## src/rtl/rv_decode_pkg.sv

```systemverilog
// Shared types and encodings for the RV32IMF decode stage.
// Opcode constants, jump/alu_op encodings and the packed control bundle.
// Pure declarations; no timing or backpressure of its own.
package rv_decode_pkg;

  localparam logic [6:0] OPC_OP       = 7'b0110011;
  localparam logic [6:0] OPC_OP_IMM   = 7'b0010011;
  localparam logic [6:0] OPC_LOAD     = 7'b0000011;
  localparam logic [6:0] OPC_STORE    = 7'b0100011;
  localparam logic [6:0] OPC_BRANCH   = 7'b1100011;
  localparam logic [6:0] OPC_JAL      = 7'b1101111;
  localparam logic [6:0] OPC_JALR     = 7'b1100111;
  localparam logic [6:0] OPC_LUI      = 7'b0110111;
  localparam logic [6:0] OPC_AUIPC    = 7'b0010111;
  localparam logic [6:0] OPC_LOAD_FP  = 7'b0000111;
  localparam logic [6:0] OPC_STORE_FP = 7'b0100111;
  localparam logic [6:0] OPC_OP_FP    = 7'b1010011;
  localparam logic [6:0] OPC_FMADD    = 7'b1000011;
  localparam logic [6:0] OPC_FMSUB    = 7'b1000111;
  localparam logic [6:0] OPC_FNMSUB   = 7'b1001011;
  localparam logic [6:0] OPC_FNMADD   = 7'b1001111;

  // funct7 value that selects the M extension inside the OP opcode
  localparam logic [6:0] F7_MULDIV    = 7'b0000001;

  typedef enum logic [1:0] {
    JMP_NONE = 2'b00,
    JMP_JALR = 2'b01,
    JMP_JAL  = 2'b10
  } jump_e;

  typedef enum logic [1:0] {
    ALU_ADD    = 2'b00,
    ALU_BRANCH = 2'b01,
    ALU_FUNCT  = 2'b10,
    ALU_UPPER  = 2'b11
  } alu_op_e;

  typedef struct packed {
    logic    branch;
    logic    mem_read;
    logic    mem_to_reg;
    logic    mem_write;
    logic    alu_src;
    logic    reg_write;
    logic    mul_en;
    logic    fpu_en;
    logic    fp_dest;
    logic    illegal;
    jump_e   jump;
    alu_op_e alu_op;
  } ctrl_t;

endpackage

```

## src/rtl/ctrl_decode.sv

```systemverilog
// Combinational opcode decoder producing the control bundle.
// Zero latency (pure combinational).
// No backpressure; the caller decides when the result is captured.
module ctrl_decode
  import rv_decode_pkg::*;
#(
  parameter bit ENABLE_M = 1'b1,
  parameter bit ENABLE_F = 1'b1
) (
  input  logic [6:0] i_opcode,
  input  logic [6:0] i_funct7,
  output ctrl_t      o_ctrl
);

  // Map opcode to control bits; anything unrecognised or disabled is illegal with all other bits clear
  always_comb begin
    o_ctrl = '0;
    case (i_opcode)
      OPC_OP: begin
        if (i_funct7 == F7_MULDIV) begin
          if (ENABLE_M) begin
            o_ctrl.mul_en    = 1'b1;
            o_ctrl.reg_write = 1'b1;
          end else begin
            o_ctrl.illegal   = 1'b1;
          end
        end else begin
          o_ctrl.reg_write = 1'b1;
          o_ctrl.alu_op    = ALU_FUNCT;
        end
      end
      OPC_OP_IMM: begin
        o_ctrl.alu_src   = 1'b1;
        o_ctrl.reg_write = 1'b1;
        o_ctrl.alu_op    = ALU_FUNCT;
      end
      OPC_LOAD: begin
        o_ctrl.mem_read   = 1'b1;
        o_ctrl.mem_to_reg = 1'b1;
        o_ctrl.alu_src    = 1'b1;
        o_ctrl.reg_write  = 1'b1;
      end
      OPC_STORE: begin
        o_ctrl.mem_write = 1'b1;
        o_ctrl.alu_src   = 1'b1;
      end
      OPC_BRANCH: begin
        o_ctrl.branch = 1'b1;
        o_ctrl.alu_op = ALU_BRANCH;
      end
      OPC_JAL: begin
        o_ctrl.reg_write = 1'b1;
        o_ctrl.jump      = JMP_JAL;
      end
      OPC_JALR: begin
        o_ctrl.alu_src   = 1'b1;
        o_ctrl.reg_write = 1'b1;
        o_ctrl.jump      = JMP_JALR;
      end
      OPC_LUI, OPC_AUIPC: begin
        o_ctrl.alu_src   = 1'b1;
        o_ctrl.reg_write = 1'b1;
        o_ctrl.alu_op    = ALU_UPPER;
      end
      OPC_LOAD_FP: begin
        if (ENABLE_F) begin
          o_ctrl.mem_read   = 1'b1;
          o_ctrl.mem_to_reg = 1'b1;
          o_ctrl.alu_src    = 1'b1;
          o_ctrl.reg_write  = 1'b1;
          o_ctrl.fp_dest    = 1'b1;
        end else begin
          o_ctrl.illegal    = 1'b1;
        end
      end
      OPC_STORE_FP: begin
        if (ENABLE_F) begin
          o_ctrl.mem_write = 1'b1;
          o_ctrl.alu_src   = 1'b1;
        end else begin
          o_ctrl.illegal   = 1'b1;
        end
      end
      OPC_OP_FP, OPC_FMADD, OPC_FMSUB, OPC_FNMSUB, OPC_FNMADD: begin
        if (ENABLE_F) begin
          o_ctrl.fpu_en    = 1'b1;
          o_ctrl.reg_write = 1'b1;
          o_ctrl.fp_dest   = 1'b1;
        end else begin
          o_ctrl.illegal   = 1'b1;
        end
      end
      default: begin
        o_ctrl.illegal = 1'b1;
      end
    endcase
  end

endmodule

```

## src/rtl/decode_stage.sv

```systemverilog
// Registered decode stage between fetch and execute, with MUL/FPU busy tracking.
// Latency: 1 cycle from accept to out_valid; full throughput for non-long ops.
// Backpressure: in_ready drops on flush, a stalled output, or a long op whose unit is busy.
module decode_stage
  import rv_decode_pkg::*;
#(
  parameter int XLEN     = 32,
  parameter bit ENABLE_M = 1'b1,
  parameter bit ENABLE_F = 1'b1,
  parameter int MUL_LAT  = 3,
  parameter int FPU_LAT  = 4
) (
  input  logic            clk,
  input  logic            rst_n,
  input  logic            flush,
  input  logic            in_valid,
  output logic            in_ready,
  input  logic [31:0]     in_instr,
  input  logic [XLEN-1:0] in_pc,
  output logic            out_valid,
  input  logic            out_ready,
  output logic [XLEN-1:0] out_pc,
  output logic [31:0]     out_instr,
  output logic            out_branch,
  output logic            out_mem_read,
  output logic            out_mem_to_reg,
  output logic            out_mem_write,
  output logic            out_alu_src,
  output logic            out_reg_write,
  output logic            out_mul_en,
  output logic            out_fpu_en,
  output logic            out_fp_dest,
  output logic            out_illegal,
  output logic [1:0]      out_jump,
  output logic [1:0]      out_alu_op
);

  // Counters only need to hold LAT-1; keep at least one bit for LAT=1
  localparam int MUL_CW = (MUL_LAT > 1) ? $clog2(MUL_LAT) : 1;
  localparam int FPU_CW = (FPU_LAT > 1) ? $clog2(FPU_LAT) : 1;

  ctrl_t             w_in_ctrl;
  ctrl_t             r_ctrl;
  logic              r_vld;
  logic              r_init;
  logic [XLEN-1:0]   r_pc;
  logic [31:0]       r_instr;
  logic [MUL_CW-1:0] r_mul_cnt;
  logic [FPU_CW-1:0] r_fpu_cnt;
  logic              w_issue;
  logic              w_accept;
  logic              w_hold_mul;
  logic              w_hold_fpu;

  ctrl_decode #(
    .ENABLE_M (ENABLE_M),
    .ENABLE_F (ENABLE_F)
  ) u_ctrl_decode (
    .i_opcode (in_instr[6:0]),
    .i_funct7 (in_instr[31:25]),
    .o_ctrl   (w_in_ctrl)
  );

  // A long op waits while its unit is counting down or while the register
  // still holds an op for the same unit (it either has not left yet or is
  // leaving this cycle and will reload the counter).
  assign w_hold_mul = w_in_ctrl.mul_en && ((r_mul_cnt != '0) || (r_vld && r_ctrl.mul_en));
  assign w_hold_fpu = w_in_ctrl.fpu_en && ((r_fpu_cnt != '0) || (r_vld && r_ctrl.fpu_en));

  // A flush wins over a simultaneous out_ready, so it never counts as an issue
  assign w_issue  = r_vld && out_ready && !flush;
  assign in_ready = r_init && !flush && (!r_vld || out_ready) && !w_hold_mul && !w_hold_fpu;
  assign w_accept = in_valid && in_ready;

  // Hold in_ready low until the first clock edge after reset release
  always_ff @(posedge clk or negedge rst_n) begin
    if (!rst_n) r_init <= 1'b0;
    else        r_init <= 1'b1;
  end

  // Pipeline register: flush kills, accept replaces (also on issue), otherwise drain on issue
  always_ff @(posedge clk or negedge rst_n) begin
    if (!rst_n) begin
      r_vld   <= 1'b0;
      r_ctrl  <= '0;
      r_pc    <= '0;
      r_instr <= '0;
    end else if (flush) begin
      r_vld   <= 1'b0;
    end else if (w_accept) begin
      r_vld   <= 1'b1;
      r_ctrl  <= w_in_ctrl;
      r_pc    <= in_pc;
      r_instr <= in_instr;
    end else if (out_ready) begin
      r_vld   <= 1'b0;
    end
  end

  // MUL busy window: load on issue, otherwise count down to zero; flush leaves it running
  always_ff @(posedge clk or negedge rst_n) begin
    if (!rst_n)                          r_mul_cnt <= '0;
    else if (w_issue && r_ctrl.mul_en)   r_mul_cnt <= MUL_CW'(MUL_LAT - 1);
    else if (r_mul_cnt != '0)            r_mul_cnt <= r_mul_cnt - MUL_CW'(1);
  end

  // FPU busy window: same scheme as the MUL counter
  always_ff @(posedge clk or negedge rst_n) begin
    if (!rst_n)                          r_fpu_cnt <= '0;
    else if (w_issue && r_ctrl.fpu_en)   r_fpu_cnt <= FPU_CW'(FPU_LAT - 1);
    else if (r_fpu_cnt != '0)            r_fpu_cnt <= r_fpu_cnt - FPU_CW'(1);
  end

  assign out_valid      = r_vld;
  assign out_pc         = r_pc;
  assign out_instr      = r_instr;
  assign out_branch     = r_ctrl.branch;
  assign out_mem_read   = r_ctrl.mem_read;
  assign out_mem_to_reg = r_ctrl.mem_to_reg;
  assign out_mem_write  = r_ctrl.mem_write;
  assign out_alu_src    = r_ctrl.alu_src;
  assign out_reg_write  = r_ctrl.reg_write;
  assign out_mul_en     = r_ctrl.mul_en;
  assign out_fpu_en     = r_ctrl.fpu_en;
  assign out_fp_dest    = r_ctrl.fp_dest;
  assign out_illegal    = r_ctrl.illegal;
  assign out_jump       = r_ctrl.jump;
  assign out_alu_op     = r_ctrl.alu_op;

endmodule

```

## config.mk

```make
export PLATFORM = asap7
export DESIGN_NAME = decode_stage
export DESIGN_NICKNAME = d
export VERILOG_FILES = /design/src/rtl/rv_decode_pkg.sv /design/src/rtl/ctrl_decode.sv /design/src/rtl/decode_stage.sv
export SDC_FILE = /design/constraint.sdc
export NUM_CORES = 1
export LEC_CHECK = 0
export BUFFER_PORTS_ARGS = -buffer_cell BUFx2_ASAP7_75t_R
export CAP_MARGIN = 20
export CORE_MARGIN = 2
export CORE_UTILIZATION = 26
export CORNER = BC
export DETAILED_ROUTE_END_ITERATION = 12
export PLACE_DENSITY = 0.49
export SLEW_MARGIN = 20
export SYNTH_ARGS = -nofsm -noshare
export SYNTH_HDL_FRONTEND = slang
export SYNTH_SLANG_ARGS = --single-unit
export TNS_END_PERCENT = 20
```

## constraint.sdc

```tcl
# times in ps, capacitances in fF
create_clock -name clk -period 227 [get_ports clk]
set_input_delay 34.05 -clock clk [delete_from_list [all_inputs] [get_ports clk]]
set_output_delay 34.05 -clock clk [all_outputs]
set_load 0.5 [all_outputs]
```

# Yosys cells after proc, flatten, opt, wreduce, memory -nomap -nowiden
# Cells that the tools add are included.
dict set report totals {
  regBits 84
  latchBits 0
  ram_bits 0
  romBits 0
  in_bits 69
  output_inout_bits 80
  n_memories 0
}
dict set report classes {
  addsub 2
  n_mul 0
  div 0
  n_lt_le_gt_ge 0
  n_eq_ne 17
  n_shift 0
  n_mux 20
  bitwise_logic 1
  reduce_logical 34
}
# operator count
set op_table {}
lappend op_table {{7-bit equality test (second input constant)} 8}
lappend op_table {{7-bit by 6-bit equality test with 1-bit output (second input constant)} 4}
lappend op_table {{16-bit OR reduction} 1}
lappend op_table {{7-bit by 5-bit equality test with 1-bit output (second input constant)} 2}
lappend op_table {{1-bit logical AND} 13}
lappend op_table {{13-bit OR reduction} 1}
lappend op_table {{1-bit two-way mux} 12}
lappend op_table {{2-bit two-way mux} 6}
lappend op_table {{2-bit one-hot mux with 4 select lines} 1}
lappend op_table {{2-bit nonzero test} 4}
lappend op_table {{8-bit OR reduction} 1}
lappend op_table {{7-bit by 1-bit equality test with 1-bit output (second input constant)} 1}
lappend op_table {{7-bit by 2-bit equality test with 1-bit output (second input constant)} 1}
lappend op_table {{7-bit by 3-bit equality test with 1-bit output (second input constant)} 1}
lappend op_table {{2-bit OR reduction} 3}
lappend op_table {{6-bit OR reduction} 1}
lappend op_table {{5-bit OR reduction} 1}
lappend op_table {{1-bit zero test} 4}
lappend op_table {{2-bit one-hot mux with 2 select lines} 1}
lappend op_table {{2-bit by 1-bit subtractor with 2-bit output (second input constant)} 2}
lappend op_table {{1-bit logical OR} 3}
lappend op_table {{3-bit nonzero test} 1}
lappend op_table {{2-bit AND reduction} 1}
lappend op_table {{1-bit NOT} 1}

# Depth between registers and ports, before layout
# Gate-level depths: netlist (run 1).
dict set report logic_depth {
  ltp_word 10
  ltp_mapped 9
  ltp_nobuf 5
}

# Cells and area by module
# Synthesis (run 1) repeated with hierarchy kept, for this count alone.
dict set report hier_totals {
  cells_unflattened 418
  area_unflattened_um2 58.028
}
# module n_inst cells_per_inst area_per_inst_um2 seq_area_each_um2
set by_module_without_submodules {}
lappend by_module_without_submodules {decode_stage 1 366 53.450 31.843}
lappend by_module_without_submodules {ctrl_decode 1 52 4.578 0.000}

# Worst setup path before layout (run 1)
# No wires, ideal clock.
dict set report synth_path {
  kind {reg-to-reg}
  startpoint {register r_fpu_cnt[1]}
  endpoint {register r_ctrl (netlist bit out_illegal)}
  t_arrival_ps 203.7
  slack_ps 8.6
  path_stages_with_launch 9
  n_path_buf 3
  period_less_slack_ps 218.4
  path_cell_list {DFFASRHQNx1 -> OA211x2 -> OR5x1 -> AND3x1 -> BUFx6f -> BUFx6f -> BUFx3 -> AOI21x1 -> AO31x2}
}
dict set report synth_between {
  elab_chain_cells 7
}
# element line_no
set synth_rtl {}
lappend synth_rtl {{from (decl)} decode_stage.sv:49} ;# logic [FPU_CW-1:0] r_fpu_cnt;
lappend synth_rtl {{from (signal assigned)} decode_stage.sv:110} ;# else if (w_issue && r_ctrl.fpu_en) r_fpu_cnt <= FPU_CW'(FPU_LAT - 1);
lappend synth_rtl {{from (signal assigned)} decode_stage.sv:111} ;# else if (r_fpu_cnt != '0) r_fpu_cnt <= r_fpu_cnt - FPU_CW'(1);
lappend synth_rtl {{2-bit nonzero test} decode_stage.sv:68} ;# assign w_hold_fpu = w_in_ctrl.fpu_en && ((r_fpu_cnt != '0) || (r_vld && r_ctrl.fpu_en));
lappend synth_rtl {{1-bit logical OR} decode_stage.sv:68}
lappend synth_rtl {{1-bit logical AND} decode_stage.sv:68}
lappend synth_rtl {{1-bit zero test} decode_stage.sv:72} ;# assign in_ready = r_init && !flush && (!r_vld || out_ready) && !w_hold_mul && !w_hold_fpu;
lappend synth_rtl {{1-bit logical AND} decode_stage.sv:72}
lappend synth_rtl {{1-bit logical AND} decode_stage.sv:73} ;# assign w_accept = in_valid && in_ready;
lappend synth_rtl {{2-bit AND reduction (no line)} -}
lappend synth_rtl {{to (signal assigned)} decode_stage.sv:92} ;# r_ctrl <= w_in_ctrl;
lappend synth_rtl {{to (decl)} decode_stage.sv:43} ;# ctrl_t r_ctrl;
# Every way passes these cells.
# A chain may end at the register's enable or synchronous reset.

# Worst setup path after layout (run 1)
dict set report layout_path {
  startpoint {register r_mul_cnt[1]}
  endpoint {output in_ready}
}
dict set report layout_between {
  elab_chain_cells 6
}
# element line_no
set layout_rtl {}
lappend layout_rtl {{from (decl)} decode_stage.sv:48} ;# logic [MUL_CW-1:0] r_mul_cnt;
lappend layout_rtl {{from (signal assigned)} decode_stage.sv:103} ;# else if (w_issue && r_ctrl.mul_en) r_mul_cnt <= MUL_CW'(MUL_LAT - 1);
lappend layout_rtl {{from (signal assigned)} decode_stage.sv:104} ;# else if (r_mul_cnt != '0) r_mul_cnt <= r_mul_cnt - MUL_CW'(1);
lappend layout_rtl {{2-bit nonzero test} decode_stage.sv:67} ;# assign w_hold_mul = w_in_ctrl.mul_en && ((r_mul_cnt != '0) || (r_vld && r_ctrl.mul_en));
lappend layout_rtl {{1-bit logical OR} decode_stage.sv:67}
lappend layout_rtl {{1-bit logical AND} decode_stage.sv:67}
lappend layout_rtl {{1-bit zero test} decode_stage.sv:72}
lappend layout_rtl {{1-bit logical AND (2 in a row)} decode_stage.sv:72}
lappend layout_rtl {{to (decl)} decode_stage.sv:17} ;# output logic in_ready,
# Every way passes these cells.

==> impl_metrics.xml, run 1 <==
<?xml version="1.0" encoding="UTF-8"?>
<metrics>
  <group name="cts">
    <metric name="clk_transition_reported_paths" unit="ps">22</metric>
    <metric name="cts_buffers" unit="">9</metric>
    <metric name="worst_skew_pair.late_latency" unit="ps">49</metric>
    <metric name="cts_tree" unit="">done</metric>
    <metric name="tritoncts_num_sinks" unit="">83</metric>
    <metric name="clock_root_buffer" unit="">BUFx4_ASAP7_75t_R</metric>
    <metric name="clock_tree.htree_level_count" unit="">3</metric>
    <metric name="number_of_buffers_on_the_longest_clock_path" unit="">2</metric>
  </group>
  <group name="run">
    <metric name="max_capacitance_violation_total" unit="">0</metric>
  </group>
  <group name="floorplan">
    <metric name="core-area" unit="um^2">214.9</metric>
    <metric name="dieHeight" unit="um">18.83</metric>
    <metric name="start_util" unit="%">26.60</metric>
    <metric name="design.die.area" unit="um^2">354.6</metric>
    <metric name="num_rows" unit="">54</metric>
    <metric name="die_x" unit="um">18.83</metric>
    <metric name="floorplan.io_pins" unit="">149</metric>
  </group>
  <group name="finish">
    <metric name="drive_above_1_share" unit="%">34.89</metric>
    <metric name="area_growth_syn_to_layout" unit="%">36.38</metric>
    <metric name="finalNetCount" unit="">729</metric>
    <metric name="antennaDiodeCount" unit="">0</metric>
  </group>
  <group name="setup_path">
    <metric name="worst-path-max-fanout" unit="">3</metric>
    <metric name="kind_of_start_point_of_the_critical_path" unit="">register</metric>
    <metric name="critical-path-slowest-cell" unit="">DFFASRHQNx1_ASAP7_75t_R</metric>
    <metric name="worstPathCellList" unit="">OA211x2, OR4x2, AND3x2, BUFx3</metric>
    <metric name="worst_path_largest_cell_delay" unit="ps">45</metric>
    <metric name="arrival" unit="ps">188</metric>
    <metric name="worstSetupEndpointType" unit="">primary output</metric>
    <metric name="worst_ep_required_time" unit="ps">193</metric>
    <metric name="timing_worst_setup_path_type" unit="">register to primary output</metric>
  </group>
  <group name="timing">
    <metric name="setup_repair_after_global_routing_missed_its_margin" unit="">true</metric>
    <metric name="final.min_clock_period" unit="ps">221.9</metric>
    <metric name="worst_clock_skew" unit="ps">3.920</metric>
    <metric name="setup_viol" unit="">0</metric>
    <metric name="timing.fmax" unit="MHz">4506</metric>
    <metric name="final_worst_path_period_share" unit="%">97.76</metric>
    <metric name="holdWs" unit="ps">2.542</metric>
    <metric name="slew_violations" unit="">0</metric>
    <metric name="final_hold_viol_count" unit="">0</metric>
    <metric name="maxSlewHeadroom" unit="%">77.33</metric>
    <metric name="slew_of_the_pin_with_the_lowest_slew_margin" unit="ps">72.54</metric>
  </group>
  <group name="detailed_routing">
    <metric name="finalWirelength" unit="um">1658</metric>
    <metric name="viasPerCell" unit="">6.082</metric>
    <metric name="m2_wire_length" unit="um">701</metric>
    <metric name="route.detailed.drc" unit="">0</metric>
    <metric name="drt_pre_antenna_iters" unit="">3</metric>
    <metric name="m4WireLength" unit="um">162</metric>
    <metric name="antenna_left" unit="">0</metric>
    <metric name="drt_first_iter_violations" unit="">94</metric>
    <metric name="wl_per_cell" unit="um">2.145</metric>
    <metric name="vias_after_detailed_routing" unit="">4701</metric>
    <metric name="routed_wire_length_on_m3" unit="um">691</metric>
  </group>
  <group name="global_routing">
    <metric name="first_pass_grt_wire_length" unit="um">2492</metric>
    <metric name="grt_pass1_vias" unit="">4298</metric>
    <metric name="grt_overflow" unit="">0</metric>
    <metric name="groute.usage.overall" unit="%">5.497</metric>
    <metric name="grt_max_degree" unit="">53</metric>
  </group>
  <group name="yosys">
    <metric name="synth_largest_area_cell" unit="">DFFASRHQNx1_ASAP7_75t_R</metric>
    <metric name="synth-warning-count" unit="">1</metric>
    <metric name="syn-instance-count" unit="">403</metric>
    <metric name="post_synth_num_cell_types" unit="">28</metric>
    <metric name="post_synth.cell_area_avg" unit="um^2">0.1419</metric>
    <metric name="syn-cell-area" unit="um^2">57.18</metric>
    <metric name="synth.top_cells.by_area" unit="">DFFASRHQNx1_ASAP7_75t_R, AO21x1_ASAP7_75t_R, AND3x1_ASAP7_75t_R</metric>
    <metric name="ys_dominant_reg_cell" unit="">DFFASRHQNx1_ASAP7_75t_R</metric>
    <metric name="synth_seq_area_share" unit="%">55.02</metric>
    <metric name="synth.ff_latch_count" unit="">83</metric>
    <metric name="synth-async-reset-ratio" unit="%">100.0</metric>
    <metric name="synth_top_cell_area_share" unit="%">55.02</metric>
  </group>
  <group name="pwr">
    <metric name="p_clk_share" unit="%">26.6</metric>
    <metric name="netSwitchingPower" unit="mW">0.4299</metric>
    <metric name="total_leakage_power" unit="nW">35.72</metric>
    <metric name="power.total" unit="mW">1.349</metric>
    <metric name="p_comb_share" unit="%">29.5</metric>
    <metric name="seqPwrFrac" unit="%">44.0</metric>
    <metric name="netSwitchingFraction" unit="%">31.87</metric>
    <metric name="power_density" unit="mW/mm^2">17300</metric>
    <metric name="worst_ir_drop_vdd" unit="mV">4.856</metric>
    <metric name="internal_power" unit="mW">0.9191</metric>
  </group>
  <group name="placement">
    <metric name="port-buffer-count" unit="">148</metric>
    <metric name="globalplace.congestion" unit="">0.5331</metric>
    <metric name="hpwl" unit="um">1260</metric>
  </group>
  <group name="outcome">
    <metric name="status" unit="">complete, no violations</metric>
  </group>
  <group name="worst_hold_path">
    <metric name="min_path_type" unit="">primary input to register</metric>
  </group>
</metrics>
kinds of logic after synthesis:
kind of cell	synth area share, %
buffers and inverters	12.21
other	0.07649
AND/OR/NAND/NOR	15.58
AO/OA/AOI/OAI	17.11
flip-flops	55.02
layout by cell type (no fill, tap or decap), types with 2 or more instances in the layout:
cell                     synthesis  layout
AND2x2_ASAP7_75t_R               2       2
AND3x1_ASAP7_75t_R              73      72
AND3x2_ASAP7_75t_R               1       2
AO21x1_ASAP7_75t_R              76      76
AOI21x1_ASAP7_75t_R              5       5
BUFx2_ASAP7_75t_R               13     165
BUFx3_ASAP7_75t_R                5      21
BUFx4_ASAP7_75t_R                0       9
BUFx6f_ASAP7_75t_R              10       6
DFFASRHQNx1_ASAP7_75t_R         83      83
INVx1_ASAP7_75t_R               88      88
INVx3_ASAP7_75t_R                0       2
INVx5_ASAP7_75t_R                0       2
NAND2x2_ASAP7_75t_R              2       2
NOR2x1_ASAP7_75t_R               2       2
OA211x2_ASAP7_75t_R              3       3
OA21x2_ASAP7_75t_R              11      11
OAI21x1_ASAP7_75t_R              5       5
OR3x1_ASAP7_75t_R                3       3
OR4x1_ASAP7_75t_R                5       5
OR5x1_ASAP7_75t_R                5       5
TIEHIx1_ASAP7_75t_R              1      84
critical path, delay by kind of cell, from the launching register on:
kind,cells,cell delay (ps)
and+or+nand+nor,2,50
DFF,1,45
AOI/OAI and AO/OA,1,31
buffers and inverters,1,12
per-layer routing:
layer / vias to the layer above / global-route usage, % / share of wire (%)
M4: 85 / 2.852 / 9.8
M7: - / 0 / 0
M5: 0 / 2.598 / 6.2
M3: 292 / 9.346 / 42
M1: 1742 / - / -
M2: 2582 / 12.49 / 42
M6: 0 / 0 / 0
power groups by stage:
stage	clock, mW	sequential [mW]	combinational, mW
floorplan	0	0.605	0.209
global placement	0	0.608	0.392
global route	0.386	0.597	0.425
finish	0.358	0.593	0.398
detailed placement	0	0.607	0.393
CTS	0.368	0.594	0.400
registers in the layout (all words and copies together), names as in the netlist:
| register | flops |
|---|---|
| r_init | 1 |
| out_instr | 32 |
| out_fpu_en | 1 |
| out_mem_write | 1 |
| out_alu_src | 1 |
| out_jump | 2 |
| out_valid | 1 |
| out_mem_read | 1 |
| r_mul_cnt | 2 |
| out_reg_write | 1 |
| out_fp_dest | 1 |
| out_pc | 32 |
| out_branch | 1 |
| r_fpu_cnt | 2 |
| out_alu_op | 2 |
| out_illegal | 1 |
| out_mul_en | 1 |
repair_timing:
item	in CTS	in global routing
resized for setup	1	0
pin swaps	2	4
hold buffers	4	14
endpoints found under the hold margin	19	17
endpoints found under the setup margin	1	11
gates cloned	0	0
setup buffers	5	1
worst paths after layout:
path / start / end / slack (ps) / cells past startpoint
min in group asynchronous: rst_n / out_pc[9] / 13 / 3
max in group asynchronous: rst_n / out_pc[8] / 141 / 4
setup / recovery: r_mul_cnt[1] / in_ready / 5 / 4
hold / removal: in_pc[28] / out_pc[28] / 3 / 3
hold reg to reg: out_reg_write / out_reg_write / 40 / 1
setup reg to reg: r_fpu_cnt[0] / out_pc[27] / 15 / 6
final cells by class:
cell class	count	area (um^2)
repair buffers	193	15.18
inverters	89	3.907
multi-input cells	200	18.71
fillers	1093	137.0
clock inverters	6	0.7582
tie cells	84	3.674
clock buffers	10	1.152
flip-flops and latches	83	31.46
well taps	108	3.149
synthesized netlist by cell type (2+ instances only):
| library cell | n |
|---|---|
| OR4x1_ASAP7_75t_R | 5 |
| BUFx4f_ASAP7_75t_R | 2 |
| OA21x2_ASAP7_75t_R | 11 |
| DFFASRHQNx1_ASAP7_75t_R | 83 |
| INVx1_ASAP7_75t_R | 88 |
| AND3x1_ASAP7_75t_R | 73 |
| AO21x1_ASAP7_75t_R | 76 |
| OA211x2_ASAP7_75t_R | 3 |
| NOR2x1_ASAP7_75t_R | 2 |
| NAND2x2_ASAP7_75t_R | 2 |
| AND2x2_ASAP7_75t_R | 2 |
| OR5x1_ASAP7_75t_R | 5 |
| AOI21x1_ASAP7_75t_R | 5 |
| BUFx6f_ASAP7_75t_R | 10 |
| OR3x1_ASAP7_75t_R | 3 |
| BUFx2_ASAP7_75t_R | 13 |
| OAI21x1_ASAP7_75t_R | 5 |
| BUFx3_ASAP7_75t_R | 5 |
per-stage QoR:
stage | setup slack, ps | util (%) | TNS (ps) | area, um^2 | std cells
after detailed placement | 11.17 | 34.60 | 0 | 74.37 | 734
final | 5.086 | 36.28 | 0 | 77.99 | 773
after floorplan | 8.568 | - | 0 | 60.81 | 486
after CTS | -6.050 | 35.84 | -6.050 | 77.03 | 759
after global placement | 13.65 | 34.60 | 0 | 74.37 | 734
after global routing | -2.712 | 36.28 | -2.712 | 77.99 | 773
Power figures use the tool's default switching activity.
==> run 2, diff against run 1 <==
Settings changed: RECOVER_POWER from default to 25.
==> impl_metrics.xml, run 2 (synthesis results as in run 1) <==
<?xml version="1.0" encoding="UTF-8"?>
<metrics>
  <group name="finish">
    <metric name="area_growth_syn_to_layout" unit="%">35.72</metric>
    <metric name="finalNetCount" unit="">729</metric>
    <metric name="design_area" unit="um^2">77.61</metric>
    <metric name="most_used_cells_in_the_layout_excluding_fill_and_tap_cells" unit="">BUFx2_ASAP7_75t_R, INVx1_ASAP7_75t_R, TIEHIx1_ASAP7_75t_R</metric>
    <metric name="antennaDiodeCount" unit="">0</metric>
    <metric name="layout_filler_cell_count" unit="">1095</metric>
    <metric name="layout_commonest_cell" unit="">BUFx2_ASAP7_75t_R</metric>
    <metric name="drive_above_1_share" unit="%">34.89</metric>
    <metric name="seqCellArea" unit="um^2">31.46</metric>
    <metric name="multiInputGateArea" unit="um^2">18.71</metric>
  </group>
  <group name="global_routing">
    <metric name="grt_max_degree" unit="">53</metric>
    <metric name="grt_overflow" unit="">0</metric>
    <metric name="grt_pass1_vias" unit="">4298</metric>
    <metric name="groute.usage.overall" unit="%">5.497</metric>
    <metric name="first_pass_grt_wire_length" unit="um">2492</metric>
  </group>
  <group name="timing">
    <metric name="setup_viol" unit="">0</metric>
    <metric name="final_hold_viol_count" unit="">0</metric>
    <metric name="slew_of_the_pin_with_the_lowest_slew_margin" unit="ps">205.6</metric>
    <metric name="worst_slack" unit="ps">5.102</metric>
    <metric name="slew_violations" unit="">0</metric>
    <metric name="setup_repair_after_global_routing_missed_its_margin" unit="">true</metric>
    <metric name="timing.fmax" unit="MHz">4507</metric>
    <metric name="final.min_clock_period" unit="ps">221.9</metric>
    <metric name="maxSlewHeadroom" unit="%">35.74</metric>
    <metric name="worst_clock_skew" unit="ps">4.047</metric>
    <metric name="final_worst_path_period_share" unit="%">97.75</metric>
  </group>
  <group name="setup_path">
    <metric name="worstSetupEndpointType" unit="">primary output</metric>
    <metric name="kind_of_start_point_of_the_critical_path" unit="">register</metric>
    <metric name="worst-path-max-fanout" unit="">3</metric>
    <metric name="worst_ep_required_time" unit="ps">193</metric>
    <metric name="timing_worst_setup_path_type" unit="">register to primary output</metric>
    <metric name="arrival" unit="ps">188</metric>
  </group>
  <group name="placement">
    <metric name="globalplace.congestion" unit="">0.5331</metric>
    <metric name="hpwl" unit="um">1260</metric>
    <metric name="dpl_worst_slack" unit="ps">11.17</metric>
    <metric name="port-buffer-count" unit="">148</metric>
    <metric name="post_dp_cell_area" unit="um^2">74.37</metric>
  </group>
  <group name="floorplan">
    <metric name="start_util" unit="%">26.60</metric>
    <metric name="floorplan.io_pins" unit="">149</metric>
    <metric name="num_rows" unit="">54</metric>
    <metric name="core-area" unit="um^2">214.9</metric>
    <metric name="dieHeight" unit="um">18.83</metric>
    <metric name="design.die.area" unit="um^2">354.6</metric>
    <metric name="die_x" unit="um">18.83</metric>
  </group>
  <group name="detailed_routing">
    <metric name="drt_first_iter_violations" unit="">118</metric>
    <metric name="route.detailed.drc" unit="">0</metric>
    <metric name="drt_pre_antenna_iters" unit="">3</metric>
    <metric name="finalWirelength" unit="um">1664</metric>
    <metric name="viasPerCell" unit="">6.128</metric>
    <metric name="wl_per_cell" unit="um">2.153</metric>
    <metric name="antenna_left" unit="">0</metric>
    <metric name="vias_after_detailed_routing" unit="">4737</metric>
  </group>
  <group name="pwr">
    <metric name="p_comb_share" unit="%">29.3</metric>
    <metric name="power_density" unit="mW/mm^2">17350</metric>
    <metric name="p_clk_share" unit="%">26.6</metric>
    <metric name="netSwitchingFraction" unit="%">31.93</metric>
    <metric name="netSwitchingPower" unit="mW">0.4300</metric>
    <metric name="internal_power" unit="mW">0.9167</metric>
    <metric name="worst_ir_drop_vdd" unit="mV">4.844</metric>
    <metric name="seqPwrFrac" unit="%">44.1</metric>
    <metric name="total_leakage_power" unit="nW">35.29</metric>
  </group>
  <group name="cts">
    <metric name="cts_tree" unit="">done</metric>
    <metric name="cts_buffers" unit="">9</metric>
    <metric name="clock_tree.htree_level_count" unit="">3</metric>
    <metric name="tritoncts_num_sinks" unit="">83</metric>
    <metric name="clk_transition_reported_paths" unit="ps">22</metric>
    <metric name="worst_skew_pair.late_latency" unit="ps">50</metric>
    <metric name="clock_root_buffer" unit="">BUFx4_ASAP7_75t_R</metric>
    <metric name="number_of_buffers_on_the_longest_clock_path" unit="">2</metric>
  </group>
  <group name="worst_hold_path">
    <metric name="min_path_type" unit="">primary input to register</metric>
  </group>
  <group name="outcome">
    <metric name="status" unit="">complete, no violations</metric>
  </group>
  <group name="run">
    <metric name="max_capacitance_violation_total" unit="">0</metric>
  </group>
</metrics>
run 2: cell count changes in the layout (fill, tap and decap cells not counted):
cell | previous run | this run
BUFx24_ASAP7_75t_R | 1 | 0
BUFx2_ASAP7_75t_R | 165 | 167
BUFx3_ASAP7_75t_R | 21 | 20
run 2: power by group through the flow:
stage	registers, mW	clock network (mW)	logic, mW
floorplan	0.605	0	0.209
global placement	0.608	0	0.392
detailed placement	0.607	0	0.393
CTS	0.594	0.368	0.400
global route	0.598	0.386	0.422
finish	0.594	0.358	0.395
run 2: cell type report:
| cell class | instances | area share (%) |
|---|---|---|
| Tap cell | 108 | 4.058 |
| Tie cell | 84 | 4.734 |
| Timing Repair Buffer | 193 | 19.07 |
| Inverter | 89 | 5.035 |
| Clock buffer | 10 | 1.484 |
| Clock inverter | 6 | 0.9769 |
| Sequential cell | 83 | 40.54 |
| Multi-Input combinational cell | 200 | 24.10 |
run 2: critical path, stage by stage (launching register included):
cell                     delay (ps)
DFFASRHQNx1_ASAP7_75t_R          45
OA211x2_ASAP7_75t_R              31
OR4x2_ASAP7_75t_R                35
AND3x2_ASAP7_75t_R               15
BUFx3_ASAP7_75t_R                12
run 2: final timing paths:
path | cells after the start | from | endpoint | slack (ps)
max | 4 | r_mul_cnt[1] | in_ready | 5
min | 3 | in_pc[28] | out_pc[28] | 2
max reg2reg | 6 | r_fpu_cnt[0] | out_pc[29] | 14
min reg2reg | 1 | out_reg_write | out_reg_write | 40
max in group asynchronous | 4 | rst_n | out_instr[4] | 95
min in group asynchronous | 3 | rst_n | out_pc[9] | 12
run 2: timing repair:
action	4_1_cts	5_1_grt
gates resized for setup	1	0
endpoints found under the hold margin	19	17
endpoints found under the setup margin	1	11
setup buffers	5	1
pin swaps	2	4
hold buffers	4	14
run 2: through the flow:
| step | hold WS [ps] | TNS (ps) | instances | total power [mW] | utilization, % |
|---|---|---|---|---|---|
| after floorplan | 17.15 | 0 | 486 | 0.8143 | - |
| after global placement | 39.76 | 0 | 734 | 0.9992 | 34.60 |
| after detailed placement | 39.53 | 0 | 734 | 1.000 | 34.60 |
| after CTS | 0.1087 | -6.050 | 759 | 1.361 | 35.84 |
| after global routing | -0.3007 | -2.712 | 773 | 1.406 | 36.11 |
| final | 2.460 | 0 | 773 | 1.347 | 36.11 |
run 2: layer usage:
metal	share of wire [%]	global-route usage [%]	wire length, um	vias to the layer above
M3	42	9.346	700	302
M6	0	0	0	0
M2	42	12.49	696	2608
M1	-	-	-	1742
M7	0	0	0	-
M5	6.3	2.598	104	0
M4	9.8	2.852	163	85
==> run 3, diff against run 2 <==
Settings changed: CORE_UTILIZATION 26 to 52, PLACE_DENSITY 0.49 to 0.83.
==> impl_metrics.xml, run 3 (synthesis results as in run 1) <==
<?xml version="1.0" encoding="UTF-8"?>
<metrics>
  <group name="global_routing">
    <metric name="grt_pass1_vias" unit="">4192</metric>
    <metric name="first_pass_grt_wire_length" unit="um">2193</metric>
    <metric name="global_route.peak_usage_layer" unit="">M2</metric>
    <metric name="grt_max_degree" unit="">43</metric>
    <metric name="grtUsagem4" unit="%">4.053</metric>
    <metric name="groute.layer.m3.usage" unit="%">15.26</metric>
    <metric name="grt_overflow" unit="">0</metric>
    <metric name="grt.m2_usage" unit="%">17.01</metric>
    <metric name="groute.usage.overall" unit="%">8.069</metric>
  </group>
  <group name="cts">
    <metric name="cts_buffers" unit="">9</metric>
    <metric name="worst_skew_pair.late_latency" unit="ps">50</metric>
    <metric name="number_of_buffers_on_the_longest_clock_path" unit="">2</metric>
    <metric name="clock_tree.htree_level_count" unit="">3</metric>
    <metric name="tritoncts_num_sinks" unit="">83</metric>
    <metric name="cts_tree" unit="">done</metric>
    <metric name="clk_transition_reported_paths" unit="ps">30</metric>
    <metric name="clock_root_buffer" unit="">BUFx2_ASAP7_75t_R</metric>
  </group>
  <group name="floorplan">
    <metric name="design.die.area" unit="um^2">209.8</metric>
    <metric name="die_x" unit="um">14.49</metric>
    <metric name="num_rows" unit="">38</metric>
    <metric name="floorplan.io_pins" unit="">149</metric>
    <metric name="core-area" unit="um^2">106.9</metric>
    <metric name="start_util" unit="%">53.48</metric>
    <metric name="dieHeight" unit="um">14.49</metric>
  </group>
  <group name="setup_path">
    <metric name="kind_of_start_point_of_the_critical_path" unit="">register</metric>
    <metric name="worst-path-max-fanout" unit="">2</metric>
    <metric name="critical-path-slowest-cell" unit="">DFFASRHQNx1_ASAP7_75t_R</metric>
    <metric name="worstSetupEndpointType" unit="">primary output</metric>
    <metric name="arrival" unit="ps">194</metric>
    <metric name="timing_worst_setup_path_type" unit="">register to primary output</metric>
    <metric name="crit_path_top_cell_by_count" unit="">BUFx3_ASAP7_75t_R</metric>
    <metric name="worst_path_largest_cell_delay" unit="ps">47</metric>
    <metric name="worst_ep_required_time" unit="ps">193</metric>
    <metric name="worstPathCellList" unit="">BUFx3, OA211x2, OR4x2, AND3x2, BUFx3</metric>
  </group>
  <group name="detailed_routing">
    <metric name="m2_wire_length" unit="um">496</metric>
    <metric name="drt_pre_antenna_iters" unit="">4</metric>
    <metric name="drt_first_iter_violations" unit="">130</metric>
    <metric name="routed_wire_length_on_m3" unit="um">707</metric>
    <metric name="viasPerCell" unit="">6.420</metric>
    <metric name="route.detailed.drc" unit="">0</metric>
    <metric name="antenna_left" unit="">0</metric>
    <metric name="finalWirelength" unit="um">1508</metric>
    <metric name="vias_after_detailed_routing" unit="">4956</metric>
    <metric name="m4WireLength" unit="um">219</metric>
    <metric name="wl_per_cell" unit="um">1.953</metric>
  </group>
  <group name="finish">
    <metric name="layout_commonest_cell" unit="">BUFx2_ASAP7_75t_R</metric>
    <metric name="drive_above_1_share" unit="%">37.79</metric>
    <metric name="most_used_cells_in_the_layout_excluding_fill_and_tap_cells" unit="">BUFx2_ASAP7_75t_R, INVx1_ASAP7_75t_R, TIEHIx1_ASAP7_75t_R</metric>
    <metric name="multiInputGateArea" unit="um^2">18.71</metric>
    <metric name="finalNetCount" unit="">760</metric>
    <metric name="antennaDiodeCount" unit="">0</metric>
    <metric name="seqCellArea" unit="um^2">31.46</metric>
    <metric name="layout_filler_cell_count" unit="">544</metric>
    <metric name="area_growth_syn_to_layout" unit="%">37.71</metric>
  </group>
  <group name="timing">
    <metric name="slew_of_the_pin_with_the_lowest_slew_margin" unit="ps">104.4</metric>
    <metric name="final_hold_viol_count" unit="">0</metric>
    <metric name="timing.fmax" unit="MHz">4387</metric>
    <metric name="worst_clock_skew" unit="ps">5.063</metric>
    <metric name="maxSlewHeadroom" unit="%">67.37</metric>
    <metric name="final_worst_path_period_share" unit="%">100.4</metric>
    <metric name="setup_viol" unit="">1</metric>
    <metric name="worst_slack" unit="ps">-0.9599</metric>
    <metric name="fin_tns_setup" unit="ps">-0.9599</metric>
    <metric name="setup_repair_after_global_routing_missed_its_margin" unit="">true</metric>
    <metric name="final.min_clock_period" unit="ps">228.0</metric>
    <metric name="slew_violations" unit="">0</metric>
  </group>
  <group name="pwr">
    <metric name="power_density" unit="mW/mm^2">17050</metric>
    <metric name="worst_ir_drop_vdd" unit="mV">7.175</metric>
    <metric name="total_leakage_power" unit="nW">36.10</metric>
  </group>
  <group name="outcome">
    <metric name="status" unit="">finished with violations</metric>
    <metric name="failing_checks" unit="">negative setup slack</metric>
  </group>
  <group name="placement">
    <metric name="hpwl" unit="um">1110</metric>
    <metric name="port-buffer-count" unit="">148</metric>
    <metric name="globalplace.congestion" unit="">0.5698</metric>
    <metric name="dpl_worst_slack" unit="ps">6.237</metric>
  </group>
  <group name="worst_hold_path">
    <metric name="min_path_type" unit="">primary input to register</metric>
  </group>
  <group name="run">
    <metric name="max_capacitance_violation_total" unit="">0</metric>
  </group>
</metrics>
run 3: changes by cell type in the layout (fill, tap and decap cells not counted), sizes merged:
cell	previous run	this run
BUF	203	236
INV	94	92
run 3: worst max-delay path: cells and delay by family (launching register included):
kind | cells | cell delay (ps)
DFF | 1 | 47
AOI/OAI and AO/OA | 1 | 21
and+or+nand+nor | 2 | 47
buffers and inverters | 2 | 29
run 3: routing by layer:
metal | part of all wire, % | up-vias
M7 | 0 | -
M6 | 0 | 0
M5 | 5.7 | 0
M4 | 15 | 98
M3 | 47 | 460
M2 | 33 | 2594
M1 | - | 1804
run 3: where the power goes:
group          switching (mW)  internal [mW]  leakage (nW)
Combinational           0.186          0.219          25.4
Clock                   0.198          0.145          1.26
Sequential             0.0327          0.561          9.41
Total                   0.417          0.926          36.1
run 3: final cells by class:
class | instances | area share [%]
multi-input cells | 200 | 23.75
clock buffers | 12 | 1.648
inverters | 89 | 4.962
well taps | 76 | 2.814
clock inverters | 4 | 0.7036
flip-flops and latches | 83 | 39.96
tie cells | 84 | 4.666
repair buffers | 224 | 21.50
run 3: final timing paths:
check	slack, ps	endpoint	cells past startpoint	startpoint
worst min register to register	40	out_mem_write	1	out_mem_write
min in group asynchronous	5	out_instr[14]	2	rst_n
worst max-delay path	-1	in_ready	5	out_valid
max in group asynchronous	125	out_instr[31]	3	rst_n
worst max register to register	12	out_instr[16]	7	out_valid
worst min-delay path	4	out_instr[17]	3	in_instr[17]
run 3: repair_timing:
item / in CTS / in global routing
resized for setup: 1 / 0
setup endpoints to repair: 1 / 1
pin swaps: 4 / 0
hold buffers: 4 / 50
setup buffers: 2 / 4
hold endpoints to repair: 23 / 52
run 3: metrics by stage:
stage	instance area [um^2]	instances	power [mW]	utilization (%)	hold slack, ps
2_1_floorplan	60.81	486	0.8143	-	17.15
3_3_place_gp	72.56	696	0.9874	67.86	39.31
3_5_place_dp	72.56	696	0.9919	67.86	39.65
4_1_cts	74.90	718	1.329	70.04	0.05448
5_1_grt	78.75	772	1.391	73.64	-0.1741
6_report	78.75	772	1.343	73.64	3.884
